### src/rtl/simon_pkg.sv
// Types and constants shared by the button front end and the game FSM.
// The gesture state enum is reused by the game FSM for its input-phase decode.
package simon_pkg;

  localparam int N_BTN                   = 4;
  localparam int DEBOUNCE_CYCLES_DEFAULT = 500000;  // 10 ms at 50 MHz

  typedef logic [1:0] btn_id_t;

  typedef enum logic [1:0] {
    WAIT_REL = 2'd0,
    ARMED    = 2'd1,
    HOLD     = 2'd2
  } gesture_state_t;

endpackage

### src/rtl/btn_conditioner_if.sv
// Press-event handshake between the button conditioner (master) and the game FSM (slave).
interface btn_conditioner_if;
  import simon_pkg::*;

  logic    press_valid;
  btn_id_t press_id;
  logic    press_ready;

  modport master (
    output press_valid,
    output press_id,
    input  press_ready
  );

  modport slave (
    input  press_valid,
    input  press_id,
    output press_ready
  );

endinterface

### src/rtl/btn_debounce.sv
// Single-bit two-flop synchroniser followed by a stable-count debouncer.
// The level only changes after DEBOUNCE_CYCLES consecutive cycles of disagreement.
module btn_debounce #(
  parameter int DEBOUNCE_CYCLES = 4
) (
  input  logic clk,
  input  logic rst,
  input  logic raw,
  output logic level
);

  localparam int CNT_W = (DEBOUNCE_CYCLES > 1) ? $clog2(DEBOUNCE_CYCLES) : 1;
  localparam logic [CNT_W-1:0] CNT_LAST = CNT_W'(DEBOUNCE_CYCLES - 1);

  logic             meta;
  logic             sync;
  logic [CNT_W-1:0] cnt;

  // NOTE: sequential state uses non-blocking assignments so every flop samples
  // the pre-edge value of its neighbour; blocking here would collapse the sync chain.
  always_ff @(posedge clk or negedge rst) begin
    if (!rst) begin
      meta <= 1'b0;
      sync <= 1'b0;
    end else begin
      meta <= raw;
      sync <= meta;
    end
  end

  always_ff @(posedge clk or negedge rst) begin
    if (!rst) begin
      cnt   <= '0;
      level <= 1'b0;
    end else if (sync == level) begin
      cnt <= '0;
    end else if (cnt == CNT_LAST) begin
      level <= sync;
      cnt   <= '0;
    end else begin
      cnt <= cnt + 1'b1;
    end
  end

endmodule

### src/rtl/btn_conditioner.sv
// Debounces the player buttons and turns each clean single-button press-and-release
// into one press event on a one-entry valid/ready slot; flags chords and dropped events.
module btn_conditioner
  import simon_pkg::*;
#(
  parameter int N_BTN           = simon_pkg::N_BTN,
  parameter int DEBOUNCE_CYCLES = DEBOUNCE_CYCLES_DEFAULT
) (
  input  logic               clk,
  input  logic               rst,
  input  logic [N_BTN-1:0]   btn_raw,
  input  logic               enable,
  output logic [N_BTN-1:0]   btn_level,
  output logic               multi_press,
  output logic               overrun,
  btn_conditioner_if.master  press
);

  // After reset btn_level reads 0 until the debouncers have had time to see the
  // real pins; the FSM must not arm in that window or a button held through
  // reset would look like a fresh press.
  localparam int SETTLE_CYCLES = DEBOUNCE_CYCLES + 3;
  localparam int SETTLE_W      = $clog2(SETTLE_CYCLES + 1);

  logic [SETTLE_W-1:0] settle_cnt;
  logic                settled;

  gesture_state_t state, state_next;
  btn_id_t        held_id, held_next;
  btn_id_t        first_idx;
  logic [N_BTN-1:0] held_mask;
  logic [N_BTN-1:0] others;
  int unsigned    ones;
  logic           emit;
  logic           chord;

  logic    slot_valid;
  btn_id_t slot_id;

  for (genvar g = 0; g < N_BTN; g++) begin : g_btn
    btn_debounce #(
      .DEBOUNCE_CYCLES(DEBOUNCE_CYCLES)
    ) u_debounce (
      .clk   (clk),
      .rst   (rst),
      .raw   (btn_raw[g]),
      .level (btn_level[g])
    );
  end

  always_ff @(posedge clk or negedge rst) begin
    if (!rst) begin
      settle_cnt <= '0;
    end else if (!settled) begin
      settle_cnt <= settle_cnt + 1'b1;
    end
  end

  assign settled = (settle_cnt == SETTLE_W'(SETTLE_CYCLES));

  // NOTE: every signal driven here gets a default first, so no path leaves a
  // value unassigned and no latch is inferred.
  always_comb begin
    held_mask          = '0;
    held_mask[held_id] = 1'b1;
    others             = btn_level & ~held_mask;
    ones               = $countones(btn_level);
    first_idx          = '0;
    for (int i = N_BTN - 1; i >= 0; i--) begin
      if (btn_level[i]) first_idx = btn_id_t'(i);
    end
  end

  always_comb begin
    state_next = state;
    held_next  = held_id;
    emit       = 1'b0;
    chord      = 1'b0;
    unique case (state)
      WAIT_REL: begin
        if (settled && enable && btn_level == '0) state_next = ARMED;
      end
      ARMED: begin
        if (!enable) begin
          state_next = WAIT_REL;
        end else if (ones == 1) begin
          held_next  = first_idx;
          state_next = HOLD;
        end else if (ones > 1) begin
          chord      = 1'b1;
          state_next = WAIT_REL;
        end
      end
      HOLD: begin
        // Another bit rising wins over the held bit falling in the same cycle.
        if (!enable) begin
          state_next = WAIT_REL;
        end else if (others != '0) begin
          chord      = 1'b1;
          state_next = WAIT_REL;
        end else if (btn_level == '0) begin
          emit       = 1'b1;
          state_next = ARMED;
        end
      end
      default: state_next = WAIT_REL;
    endcase
  end

  always_ff @(posedge clk or negedge rst) begin
    if (!rst) begin
      state   <= WAIT_REL;
      held_id <= '0;
    end else begin
      state   <= state_next;
      held_id <= held_next;
    end
  end

  // One-entry event slot; a handshake in the emit cycle frees room for the new event.
  always_ff @(posedge clk or negedge rst) begin
    if (!rst) begin
      slot_valid  <= 1'b0;
      slot_id     <= '0;
      multi_press <= 1'b0;
      overrun     <= 1'b0;
    end else begin
      multi_press <= chord;
      overrun     <= 1'b0;
      if (!enable) begin
        slot_valid <= 1'b0;
      end else if (emit) begin
        if (!slot_valid || press.press_ready) begin
          slot_valid <= 1'b1;
          slot_id    <= held_id;
        end else begin
          overrun <= 1'b1;
        end
      end else if (slot_valid && press.press_ready) begin
        slot_valid <= 1'b0;
      end
    end
  end

  assign press.press_valid = slot_valid;
  assign press.press_id    = slot_id;

endmodule
### src/flat_wrapper.sv
// flat-port wrapper written by rule: the top's interface ports become plain ports
module btn_conditioner_flat import simon_pkg::*;
#(
  parameter int N_BTN           = simon_pkg::N_BTN,
  parameter int DEBOUNCE_CYCLES = DEBOUNCE_CYCLES_DEFAULT
)
  (clk, rst, btn_raw, enable, btn_level, multi_press, overrun, press_press_valid, press_press_id, press_press_ready);
  btn_conditioner_if press_i ();
  input  logic clk;
  input  logic rst;
  input  logic [N_BTN-1:0] btn_raw;
  input  logic enable;
  output logic [N_BTN-1:0] btn_level;
  output logic multi_press;
  output logic overrun;
  output wire logic [$bits(press_i.press_valid)-1:0] press_press_valid;
  output wire logic [$bits(press_i.press_id)-1:0] press_press_id;
  input wire logic [$bits(press_i.press_ready)-1:0] press_press_ready;
  assign press_press_valid = press_i.press_valid;
  assign press_press_id = press_i.press_id;
  assign press_i.press_ready = press_press_ready;
  btn_conditioner #(.N_BTN(N_BTN), .DEBOUNCE_CYCLES(DEBOUNCE_CYCLES)) u_core (.clk(clk), .rst(rst), .btn_raw(btn_raw), .enable(enable), .btn_level(btn_level), .multi_press(multi_press), .overrun(overrun), .press(press_i));
endmodule
### config.mk
export PLATFORM = ihp-sg13g2
export DESIGN_NAME = btn_conditioner_flat
export DESIGN_NICKNAME = d
export VERILOG_FILES = /design/src/rtl/simon_pkg.sv /design/src/rtl/btn_conditioner_if.sv /design/src/rtl/btn_debounce.sv /design/src/rtl/btn_conditioner.sv /design/src/flat_wrapper.sv
export SDC_FILE = /design/constraint.sdc
export NUM_CORES = 1
export LEC_CHECK = 0
export BUFFER_PORTS_ARGS = -buffer_cell sg13g2_buf_4
export CORE_MARGIN = 24
export CORE_UTILIZATION = 46
export CTS_CLUSTER_SIZE = 5
export DETAILED_ROUTE_END_ITERATION = 6
export GPL_TIMING_DRIVEN = 0
export PLACE_DENSITY = 0.7
export SYNTH_ARGS = -nofsm -noshare
export SYNTH_HDL_FRONTEND = slang
export SYNTH_HIERARCHICAL = 1
export SYNTH_SLANG_ARGS = --single-unit
### constraint.sdc
create_clock -name clk -period 1.2 [get_ports clk]
set_input_delay 0.06 -clock clk [delete_from_list [all_inputs] [get_ports clk]]
set_output_delay 0.06 -clock clk [all_outputs]
set_load 0.02 [all_outputs]
==> summary.md, run 1 <==
| Metric | Value |
|---|---|
| CP Class | `reg2reg` |
| Yosys warning total | `8` |
| Fraction of layout cells with a size suffix above 1 | `0.166` |
| TritonCTS clock tree | `built` |
| Residual DRC | `0` |
| Core area | `21300 µm²` |
| Synth Cell Area | `10200 µm²` |
| Number of global-route vias before repair | `4391` |
| Synth top cells by count | `116 x dfrbpq_1, 89 x nor2_1, 66 x xnor2_1` |
| Worst-path maximum fanout | `8` |
| RSZ-0062 raised after global routing | `yes` |
| Rows | `38` |
| H-tree depth | `5` |
| HPWL after DPL | `10600 µm` |
| Num CTS Buffers | `49` |
| Mapped Cells | `561` |
| Final worst path period share | `0.961` |
| Final net count | `708` |
| CP endpoint kind | `register` |
| Pwr per Cell Area | `855 nW/µm²` |
| Area Overhead vs Synth | `25.7%` |
| Failing checks | `fanout limit` |
| Clk root buf | `buf_8` |
| Mapped Nets | `569` |
| Area leader, netlist | `dfrbpq_1` |
| Starting density of the core | `0.477` |
| Int Power | `9.30 mW` |
| Cell with the most instances after synthesis | `dfrbpq_1` |
| Design Area, Final | `12800 µm²` |
| Switching Share | `0.149` |
| CP startpoint kind | `register` |
| Port Buffer Count | `16` |
| Min-Delay Path Class | `in2reg` |
| Register area share after synthesis | `0.559` |
| Leak | `623 nW` |
| Final antenna-violating net count | `0` |
| Gr ovfl total | `0` |
| Crit path required time | `1.44 ns` |
| Max IR drop VDD | `15.5 mV` |
| R2R cell count | `6` |
| Worst-margin pin slew | `0.240 ns` |
| Finish-stage setup viols | `0` |
| R2r setup slk | `0.05 ns` |
| Max Slew Vio Count | `0` |
| Worst skew pair latency | `0.36 ns` |
| Max_cap viols | `0` |
| Placed instance area | `10700 µm²` |
| Reg clk slew, reported paths | `0.02 ns` |
| Combinational share of power | `0.014` |
| CTS Sinks | `116` |
| Dpl ws | `-0.246 ns` |
| Via count | `4327` |
| First-pass GRT wire length | `26000 µm` |
| Maximum clock frequency | `0.867 GHz` |
| Worst hold path depth | `2` |
| Die Ht | `197 µm` |
| Routability cong. | `0.465` |
| Status | `finished with violations` |
| Final Hold Viols | `0` |
| Total Wirelength | `15800 µm` |
| WHS | `0.169 ns` |
| Die area | `38700 µm²` |
| Drt initial violations | `179` |
| Post-route minimum period | `1.15 ns` |
| Syn avg cell area | `18.1 µm²` |
| Yosys cell types | `28` |
| CP arrival | `1.40 ns` |
| I/O pin cnt | `17` |
| Sequential share of power | `0.485` |
| Final Worst Setup Slack | `0.0472 ns` |
| Post-Route Skew | `0.0106 ns` |
| Initial DRT Pass Iterations | `4` |
| Ant. Diodes | `0` |
| Max-slew headroom | `0.904` |
| CTS Buffer Depth | `3` |
| Synthesis-stage register bit count | `116` |
| Tap cells | `0` |
| DR WL/cell | `22.3 µm` |
| P_sw | `1.63 mW` |
| Max-fanout violation count | `1` |
| Post-synth top area share | `0.559` |
| Die Wd | `197 µm` |
| Ys flop type | `dfrbpq_1` |
| GRT Overall Usage | `0.0557` |
| Clk pwr share | `0.501` |
| Largest net degree at the start of global routing | `17` |
| Initial antenna violation count | `0` |
| Vias per cell | `6.09` |
| Area contributors post-synth | `dfrbpq_1 56%, xnor2_1 9.4%, nor2_1 6.4%` |
[cell type report]
class | instances | area (µm²)
buffer | 15 | 116
clock buffer | 49 | 1500
clock inverter | 12 | 65.3
fill | 1056 | 8520
inverter | 23 | 125
multi-input combinational | 406 | 4360
sequential | 116 | 5710
timing repair buffer | 89 | 904
[final timing paths]
kind	start	endpoint
max reg2reg	u_core/g_btn[1].u_debounce/cnt[4]$_DFF_PN0_	u_core/g_btn[1].u_debounce/cnt[17]$_DFF_PN0_
min	btn_raw[3]	u_core/g_btn[3].u_debounce/meta$_DFF_PN0_
max	u_core/g_btn[1].u_debounce/cnt[4]$_DFF_PN0_	u_core/g_btn[1].u_debounce/cnt[17]$_DFF_PN0_
max in group asynchronous	rst	u_core/g_btn[1].u_debounce/cnt[5]$_DFF_PN0_
min reg2reg	u_core/g_btn[1].u_debounce/meta$_DFF_PN0_	u_core/g_btn[1].u_debounce/sync$_DFF_PN0_
min in group asynchronous	rst	u_core/g_btn[2].u_debounce/level$_DFFE_PN0P_
[through the flow]
step	setup TNS [ns]	total power, mW	instances	utilization
after floorplan	0	5.38	561	-
after global placement	-0.281	5.45	577	0.488
after detailed placement	-1.85	5.47	614	0.501
after CTS	0	11.0	698	0.589
after global routing	-0.0818	11.2	710	0.600
final	0	10.9	710	0.600
[critical path, cell delays in order, from the launching register on]
cell      delay [ns]
dfrbpq_1        0.24
nand3_1         0.09
buf_1           0.10
buf_2           0.13
or4_1           0.26
or3_1           0.15
a21oi_1         0.07
[state kept, by name, indices dropped and copies added, names as in the netlist]
signal	count
u_core/settle_cnt	19
u_core/g_btn.u_debounce/cnt	76
u_core/multi_press	1
u_core/g_btn.u_debounce/sync	4
u_core/state	2
u_core/g_btn.u_debounce/level	4
u_core/g_btn.u_debounce/meta	4
u_core/overrun	1
u_core/held_id	2
u_core/press.press_id	2
u_core/press.press_valid	1
[power groups by stage]
stage          logic [mW]  registers [mW]  clock network (mW)
2_1_floorplan      0.0466            5.33                   0
3_3_place_gp        0.117            5.34                   0
3_5_place_dp        0.140            5.33                   0
4_1_cts             0.158            5.30                5.55
5_1_grt             0.174            5.30                5.76
6_report            0.157            5.30                5.48
[cell families (layout without fill, tap and decap cells)]
family,count (synthesis),after routing,share of synthesized area
flip-flops,116,116,0.559
multiplexers,6,6,0.0107
AND/OR/NAND/NOR,279,279,0.251
buffers and inverters,39,188,0.0252
XOR/XNOR,86,86,0.123
AO/OA/AOI/OAI,35,35,0.0316
[cell usage in the layout (no fill, tap or decap), drive strengths merged]
cell and count:
or2 1, and3 5, and4 4, nor2b 13, a21oi 13, o21ai 21, nor3 18, or4 4
or3 4, nand4 31, nor4 35, nand2b 5, nand2 32, xnor2 66, dfrbpq 116, and2 2
nand3b 7, inv 35, nand3 29, dlygate4sd3 7, mux2 6, xor2 20, a21o 1, buf 146
nor2 89
[layer usage]
metal | wire [µm] | GRT usage
Metal2 | 9220 | 0.146
Metal3 | 6340 | 0.0840
Metal4 | 265 | 0
Metal5 | 8 | 0
[repair_timing]
| item | CTS | global route |
|---|---|---|
| hold buffers | 7 | 0 |
| hold endpoints to repair | 9 | 0 |
| resized for setup | 12 | 27 |
| setup endpoints to repair | 31 | 41 |
| setup buffers | 16 | 13 |
| pin swaps | 13 | 18 |
Note: power is estimated with default switching activity, not from simulation.
==> run 2, diff against run 1 <==
ABC_AREA = 1   (was unset)
==> run 2 against run 1 <==
Net effect: area after synthesis decreased by 4.7%; critical endpoint is now u_core/g_btn[1].u_debounce/cnt[16]$_DFF_PN0_; highest routed layer is now Metal4; setup slack got worse by 0.38 ns; combinational power increased by 56%; fmax decreased by 25%; power increased by 1.4%; largest cell class unchanged; flip-flop and latch count unchanged; the run ends with fanout limit, setup timing unresolved; clock power increased by 1%; clock skew decreased by 0.0056 ns.
==> summary.md, run 2 <==
| Metric | Value |
|---|---|
| Post-route minimum period | `1.53 ns` |
| Reg clk slew, reported paths | `0.02 ns` |
| H-tree depth | `5` |
| Mapped Cells | `568` |
| I/O pin cnt | `17` |
| Design Area, Final | `12800 µm²` |
| GRT Overall Usage | `0.0615` |
| Max-slew headroom | `0.904` |
| Final core occ | `0.630` |
| Maximum clock frequency | `0.654 GHz` |
| Worst-margin pin slew | `0.242 ns` |
| P_sw | `1.74 mW` |
| Max_cap viols | `0` |
| CP Class | `reg2reg` |
| Largest registers | `u_core/g_btn.u_debounce/cnt: 76 flops, u_core/settle_cnt: 19 flops` |
| Die Ht | `193 µm` |
| Status | `finished with violations` |
| Area contributors post-synth | `dfrbpq_1 59%, nor2_1 7.3%, nor3_1 5.7%` |
| Post-Layout Cell Count | `763` |
| Switching Share | `0.157` |
| Register area share after synthesis | `0.586` |
| Starting density of the core | `0.478` |
| CP startpoint kind | `register` |
| Synth Cell Area | `9690 µm²` |
| Max FFs per register | `76` |
| Clk pwr share | `0.499` |
| Final worst path period share | `1.27` |
| Area leader, netlist | `dfrbpq_1` |
| Placed instance area | `10100 µm²` |
| Worst skew pair latency | `0.36 ns` |
| Placed cells | `607` |
| Cell with the most instances after synthesis | `dfrbpq_1` |
| Initial DRT Pass Iterations | `4` |
| Post-Route Skew | `0.00507 ns` |
| Max-fanout violation count | `1` |
| Die Wd | `193 µm` |
| DR WL/cell | `21.4 µm` |
| Die area | `37300 µm²` |
| HPWL after DPL | `10100 µm` |
| Area of the multi-input gates | `3670 µm²` |
| Final Worst Setup Slack | `-0.329 ns` |
| Worst-path maximum fanout | `5` |
| Max IR drop VDD | `48.4 mV` |
| Combinational share of power | `0.022` |
| Vias per cell | `5.74` |
| Port Buffer Count | `16` |
| Fraction of layout cells with a size suffix above 1 | `0.299` |
| Gr ovfl total | `0` |
| Initial antenna violation count | `0` |
| Leak | `572 nW` |
| Syn avg cell area | `17.1 µm²` |
| Finish-stage setup viols | `32` |
| Residual DRC | `0` |
| Synth top cells by count | `116 x dfrbpq_1, 97 x nor2_1, 80 x inv_1` |
| Ys flop type | `dfrbpq_1` |
| Via count | `4382` |
| CP endpoint kind | `register` |
| Int Power | `9.36 mW` |
| Pwr Total | `11.1 mW` |
| Setup TNS Final | `-5.46 ns` |
| Routability cong. | `0.461` |
| Commonest cells after routing, fill and taps aside | `99 x dfrbpq_1, 94 x buf_1, 83 x inv_1, 78 x nor2_1, 44 x nor3_1` |
| Tap cells | `0` |
| Final net count | `760` |
| Mapped Nets | `576` |
| Ant. Diodes | `0` |
| Sequential share of power | `0.479` |
| TritonCTS clock tree | `built` |
| Final antenna-violating net count | `0` |
| Most common cell after layout, fill and taps aside | `dfrbpq_1` |
| FILL cells | `956` |
| Drt initial violations | `261` |
| Num CTS Buffers | `49` |
| Pwr per Cell Area | `868 nW/µm²` |
| Area Overhead vs Synth | `31.8%` |
| CTS Buffer Depth | `3` |
| Clk root buf | `buf_8` |
| Max Slew Vio Count | `0` |
| Largest register by flop count | `u_core/g_btn.u_debounce/cnt` |
| CP arrival | `1.77 ns` |
| Core area | `20300 µm²` |
| Yosys cell types | `29` |
| Rows | `37` |
| Min-Delay Path Class | `in2async` |
| First-pass GRT wire length | `27400 µm` |
| Synthesis-stage register bit count | `116` |
| Register Area | `5710 µm²` |
| Number of global-route vias before repair | `4504` |
| RSZ-0062 raised after global routing | `yes` |
| Crit path required time | `1.44 ns` |
| CTS Sinks | `116` |
| Final Hold Viols | `0` |
| Total Wirelength | `16300 µm` |
| Post-synth top area share | `0.586` |
| Failing checks | `fanout limit, setup timing` |
| Yosys warning total | `8` |
| Largest net degree at the start of global routing | `17` |
[run 2: changes by cell type in the layout (fill, tap and decap cells not counted), moves of 18 or more]
cell,before,now
nor2_2,1,29
nor3_1,17,44
buf_1,57,94
nor3_2,1,35
xnor2_1,66,7
nand3_1,29,11
inv_1,35,83
nand2_2,0,21
[run 2: cell type report]
| cell class | instances | share of cell area |
|---|---|---|
| buffer | 4 | 0.00227 |
| timing repair buffer | 133 | 0.0936 |
| sequential | 116 | 0.447 |
| clock buffer | 50 | 0.118 |
| clock inverter | 12 | 0.00511 |
| inverter | 92 | 0.0464 |
| multi-input combinational | 356 | 0.287 |
[run 2: stage by stage]
step / hold slack [ns] / worst slack, ns
after CTS: 0.0600 / -0.316
after detailed placement: 0.152 / -0.472
after floorplan: 0.0922 / -0.185
after global placement: 0.152 / -0.399
final: 0.0601 / -0.329
after global routing: 0.0696 / -0.408
[run 2: repair_timing]
action,in CTS,in global routing
setup endpoints to repair,43,72
setup buffers,113,31
gates resized for setup,41,57
hold buffers,6,0
pin swaps,50,55
endpoints found under the hold margin,7,0
[run 2: cell families after synthesis]
| group | Yosys count | share of synthesized area |
|---|---|---|
| simple gates | 307 | 0.290 |
| flops | 116 | 0.586 |
| buf+inv | 96 | 0.0614 |
| compound gates | 28 | 0.0292 |
| xor+xnor | 16 | 0.0240 |
| mux | 5 | 0.00936 |
[run 2: worst paths after layout]
check / start / end / slack [ns] / depth (start not counted)
setup / recovery: u_core/g_btn[1].u_debounce/cnt[0]$_DFF_PN0_ / u_core/g_btn[1].u_debounce/cnt[16]$_DFF_PN0_ / -0.33 / 10
hold / removal: rst / u_core/g_btn[0].u_debounce/cnt[15]$_DFF_PN0_ / 0.06 / 2
setup reg to reg: u_core/g_btn[1].u_debounce/cnt[0]$_DFF_PN0_ / u_core/g_btn[1].u_debounce/cnt[16]$_DFF_PN0_ / -0.33 / 10
hold reg to reg: u_core/g_btn[0].u_debounce/meta$_DFF_PN0_ / u_core/g_btn[0].u_debounce/sync$_DFF_PN0_ / 0.19 / 0
max in group asynchronous: rst / u_core/g_btn[1].u_debounce/cnt[14]$_DFF_PN0_ / 0.56 / 4
min in group clk: btn_raw[3] / u_core/g_btn[3].u_debounce/meta$_DFF_PN0_ / 0.17 / 2
[run 2: power by group through the flow]
| stage | logic, mW | clock network [mW] | registers (mW) |
|---|---|---|---|
| 2_1_floorplan | 0.0947 | 0 | 5.34 |
| 3_3_place_gp | 0.175 | 0 | 5.35 |
| 3_5_place_dp | 0.200 | 0 | 5.35 |
| 4_1_cts | 0.238 | 5.57 | 5.31 |
| 5_1_grt | 0.275 | 5.78 | 5.31 |
| 6_report | 0.245 | 5.54 | 5.31 |
[run 2: per-layer routing]
metal   share of wire  routed length, µm  vias to the layer above  global-route usage
Metal5              0                  0                        -                   0
Metal4          0.040                649                        0            0.000602
Metal3           0.40               6460                      105              0.0926
Metal2           0.56               9210                     1949               0.160
Metal1              -                  -                     2328                   -
[run 2: critical path, stage by stage, from the launching register on]
cell,delay (ns)
dfrbpq_2,0.19
nand2_2,0.07
nor3_2,0.10
nand4_1,0.16
nor3_2,0.15
nand4_1,0.22
nor3_2,0.22
nand2_2,0.11
nor2b_2,0.10
nor2_2,0.05
nor2_2,0.05
==> run 3, diff against run 2 <==
CELL_PAD_IN_SITES_DETAIL_PLACEMENT = 1   (was unset)
CELL_PAD_IN_SITES_GLOBAL_PLACEMENT = 2   (was unset)
CORE_UTILIZATION = 42   (was 46)
PLACE_DENSITY = 0.87   (was 0.7)
==> run 3 against run 2 <==
Net effect: the flow still finishes with violations (fanout limit, setup timing); core utilization down 5.2 points; highest routed layer unchanged; combinational power increased by 7%; final area grew 1.2%; sequential power about the same; sequential share of layout area down 0.54 points; setup slack gained 0.045 ns; die area up 7.1%; via count up 1.6%.
==> summary.md, run 3 (synthesis gave the netlist of run 2 again) <==
| Metric | Value |
|---|---|
| Finish-stage setup viols | `37` |
| Core area | `22400 µm²` |
| Placed cells | `608` |
| Clk root buf | `buf_8` |
| Final Hold Viols | `0` |
| Reg clk slew, reported paths | `0.02 ns` |
| Most common cell after layout, fill and taps aside | `dfrbpq_1` |
| Routability cong. | `0.448` |
| GRT Overall Usage | `0.0673` |
| Vias per cell | `5.80` |
| Maximum clock frequency | `0.674 GHz` |
| CP arrival | `1.73 ns` |
| Final worst path period share | `1.24` |
| Status | `finished with violations` |
| Number of global-route vias before repair | `4892` |
| Die Wd | `200 µm` |
| Max IR drop VDD | `18.5 mV` |
| Die area | `40000 µm²` |
| FILL cells | `1425` |
| Final Worst Setup Slack | `-0.284 ns` |
| CTS Buffer Depth | `3` |
| Worst skew pair latency | `0.37 ns` |
| Ant. Diodes | `0` |
| Via count | `4451` |
| Die Ht | `200 µm` |
| Gr ovfl total | `0` |
| Pwr per Cell Area | `858 nW/µm²` |
| Final antenna-violating net count | `0` |
| DR WL/cell | `25.2 µm` |
| CP Class | `reg2reg` |
| Initial antenna violation count | `0` |
| Max FFs per register | `76` |
| Post-route minimum period | `1.48 ns` |
| Max_cap viols | `0` |
| RSZ-0062 raised after global routing | `yes` |
| Total Wirelength | `19300 µm` |
| Leak | `603 nW` |
| Final net count | `765` |
| TritonCTS clock tree | `built` |
| Worst-margin pin slew | `0.255 ns` |
| H-tree depth | `5` |
| Max-fanout violation count | `1` |
| Largest registers | `u_core/g_btn.u_debounce/cnt: 76 flops, u_core/settle_cnt: 19 flops` |
| Area Overhead vs Synth | `33.5%` |
| CP endpoint kind | `register` |
| Placed instance area | `10100 µm²` |
| Crit path required time | `1.44 ns` |
| Starting density of the core | `0.433` |
| Largest register by flop count | `u_core/g_btn.u_debounce/cnt` |
| Largest net degree at the start of global routing | `17` |
| Rows | `39` |
| HPWL after DPL | `11300 µm` |
| Design Area, Final | `12900 µm²` |
| Num CTS Buffers | `49` |
| Max Slew Vio Count | `0` |
| First-pass GRT wire length | `31500 µm` |
| Failing checks | `fanout limit, setup timing` |
| Commonest cells after routing, fill and taps aside | `98 x dfrbpq_1, 91 x buf_1, 80 x inv_1, 71 x nor2_1, 41 x nor3_1` |
| Fraction of layout cells with a size suffix above 1 | `0.327` |
| Drt initial violations | `276` |
| Post-Layout Cell Count | `767` |
| Max-slew headroom | `0.898` |
| Worst-path maximum fanout | `4` |
| CTS Sinks | `116` |
| Post-Route Skew | `0.0153 ns` |
| Residual DRC | `0` |
| Initial DRT Pass Iterations | `4` |
| Port Buffer Count | `16` |
| Tap cells | `0` |
| Min-Delay Path Class | `in2reg` |
| I/O pin cnt | `17` |
| CP startpoint kind | `register` |
run 3: cell count changes in the layout (fill, tap and decap cells not counted), sizes merged:
cell	delta
buf	+4
run 3: per-layer routing:
layer	global-route usage	vias to the layer above	routed length [µm]
Metal5	0	-	0
Metal4	0.000446	0	252
Metal3	0.0933	40	7370
Metal2	0.186	2078	11700
Metal1	-	2333	-
run 3: per-stage QoR:
| stage | power, mW | TNS, ns | hold WS [ns] | worst slack (ns) | utilization |
|---|---|---|---|---|---|
| final | 11.1 | -6.00 | 0.163 | -0.284 | 0.579 |
| after global routing | 11.4 | -10.45 | 0.136 | -0.393 | 0.579 |
| after CTS | 11.1 | -9.95 | 0.147 | -0.288 | 0.571 |
| after detailed placement | 5.55 | -14.55 | 0.153 | -0.508 | 0.452 |
| after global placement | 5.53 | -11.29 | 0.152 | -0.432 | 0.444 |
| after floorplan | 5.44 | -3.74 | 0.0922 | -0.185 | - |
run 3: repair_timing:
item / in CTS / in global routing
gates resized for setup: 53 / 79
setup buffers: 179 / 44
endpoints found under the hold margin: 6 / 0
setup endpoints to repair: 46 / 77
hold buffers: 6 / 0
cloned: 0 / 0
pin swaps: 51 / 66
run 3: worst max-delay path, stage by stage (launching register included):
cell	delay, ns
dfrbpq_2	0.19
nand2_2	0.07
nor3_2	0.12
nand4_1	0.19
nor3_2	0.14
nand4_1	0.17
nor3_2	0.18
nand2_2	0.12
nor2b_2	0.09
nor2_2	0.06
nor2_2	0.04
run 3: layout make-up:
cell class | count | area [µm²] | area share
buffer | 4 | 29.0 | 0.00224
clock buffer | 49 | 1500 | 0.116
clock inverter | 12 | 65.3 | 0.00505
inverter | 92 | 599 | 0.0463
multi-input combinational | 356 | 3740 | 0.289
sequential | 116 | 5720 | 0.442
timing repair buffer | 138 | 1290 | 0.0996
run 3: power breakdown:
group          internal, mW  switching [mW]
logic                0.0965           0.166
clock network          3.97            1.55
registers              5.29          0.0244
total                  9.36            1.74
run 3: final timing paths:
| path | startpoint | to | slack, ns | depth (start not counted) |
|---|---|---|---|---|
| max reg2reg | u_core/g_btn[1].u_debounce/cnt[1]$_DFF_PN0_ | u_core/g_btn[1].u_debounce/cnt[16]$_DFF_PN0_ | -0.28 | 10 |
| min in group asynchronous | rst | u_core/settle_cnt[1]$_DFFE_PN0N_ | 0.20 | 3 |
| min reg2reg | u_core/g_btn[2].u_debounce/meta$_DFF_PN0_ | u_core/g_btn[2].u_debounce/sync$_DFF_PN0_ | 0.19 | 0 |
| max | u_core/g_btn[1].u_debounce/cnt[1]$_DFF_PN0_ | u_core/g_btn[1].u_debounce/cnt[16]$_DFF_PN0_ | -0.28 | 10 |
| min | btn_raw[3] | u_core/g_btn[3].u_debounce/meta$_DFF_PN0_ | 0.16 | 2 |
| max in group asynchronous | rst | u_core/g_btn[0].u_debounce/cnt[5]$_DFF_PN0_ | 0.37 | 5 |
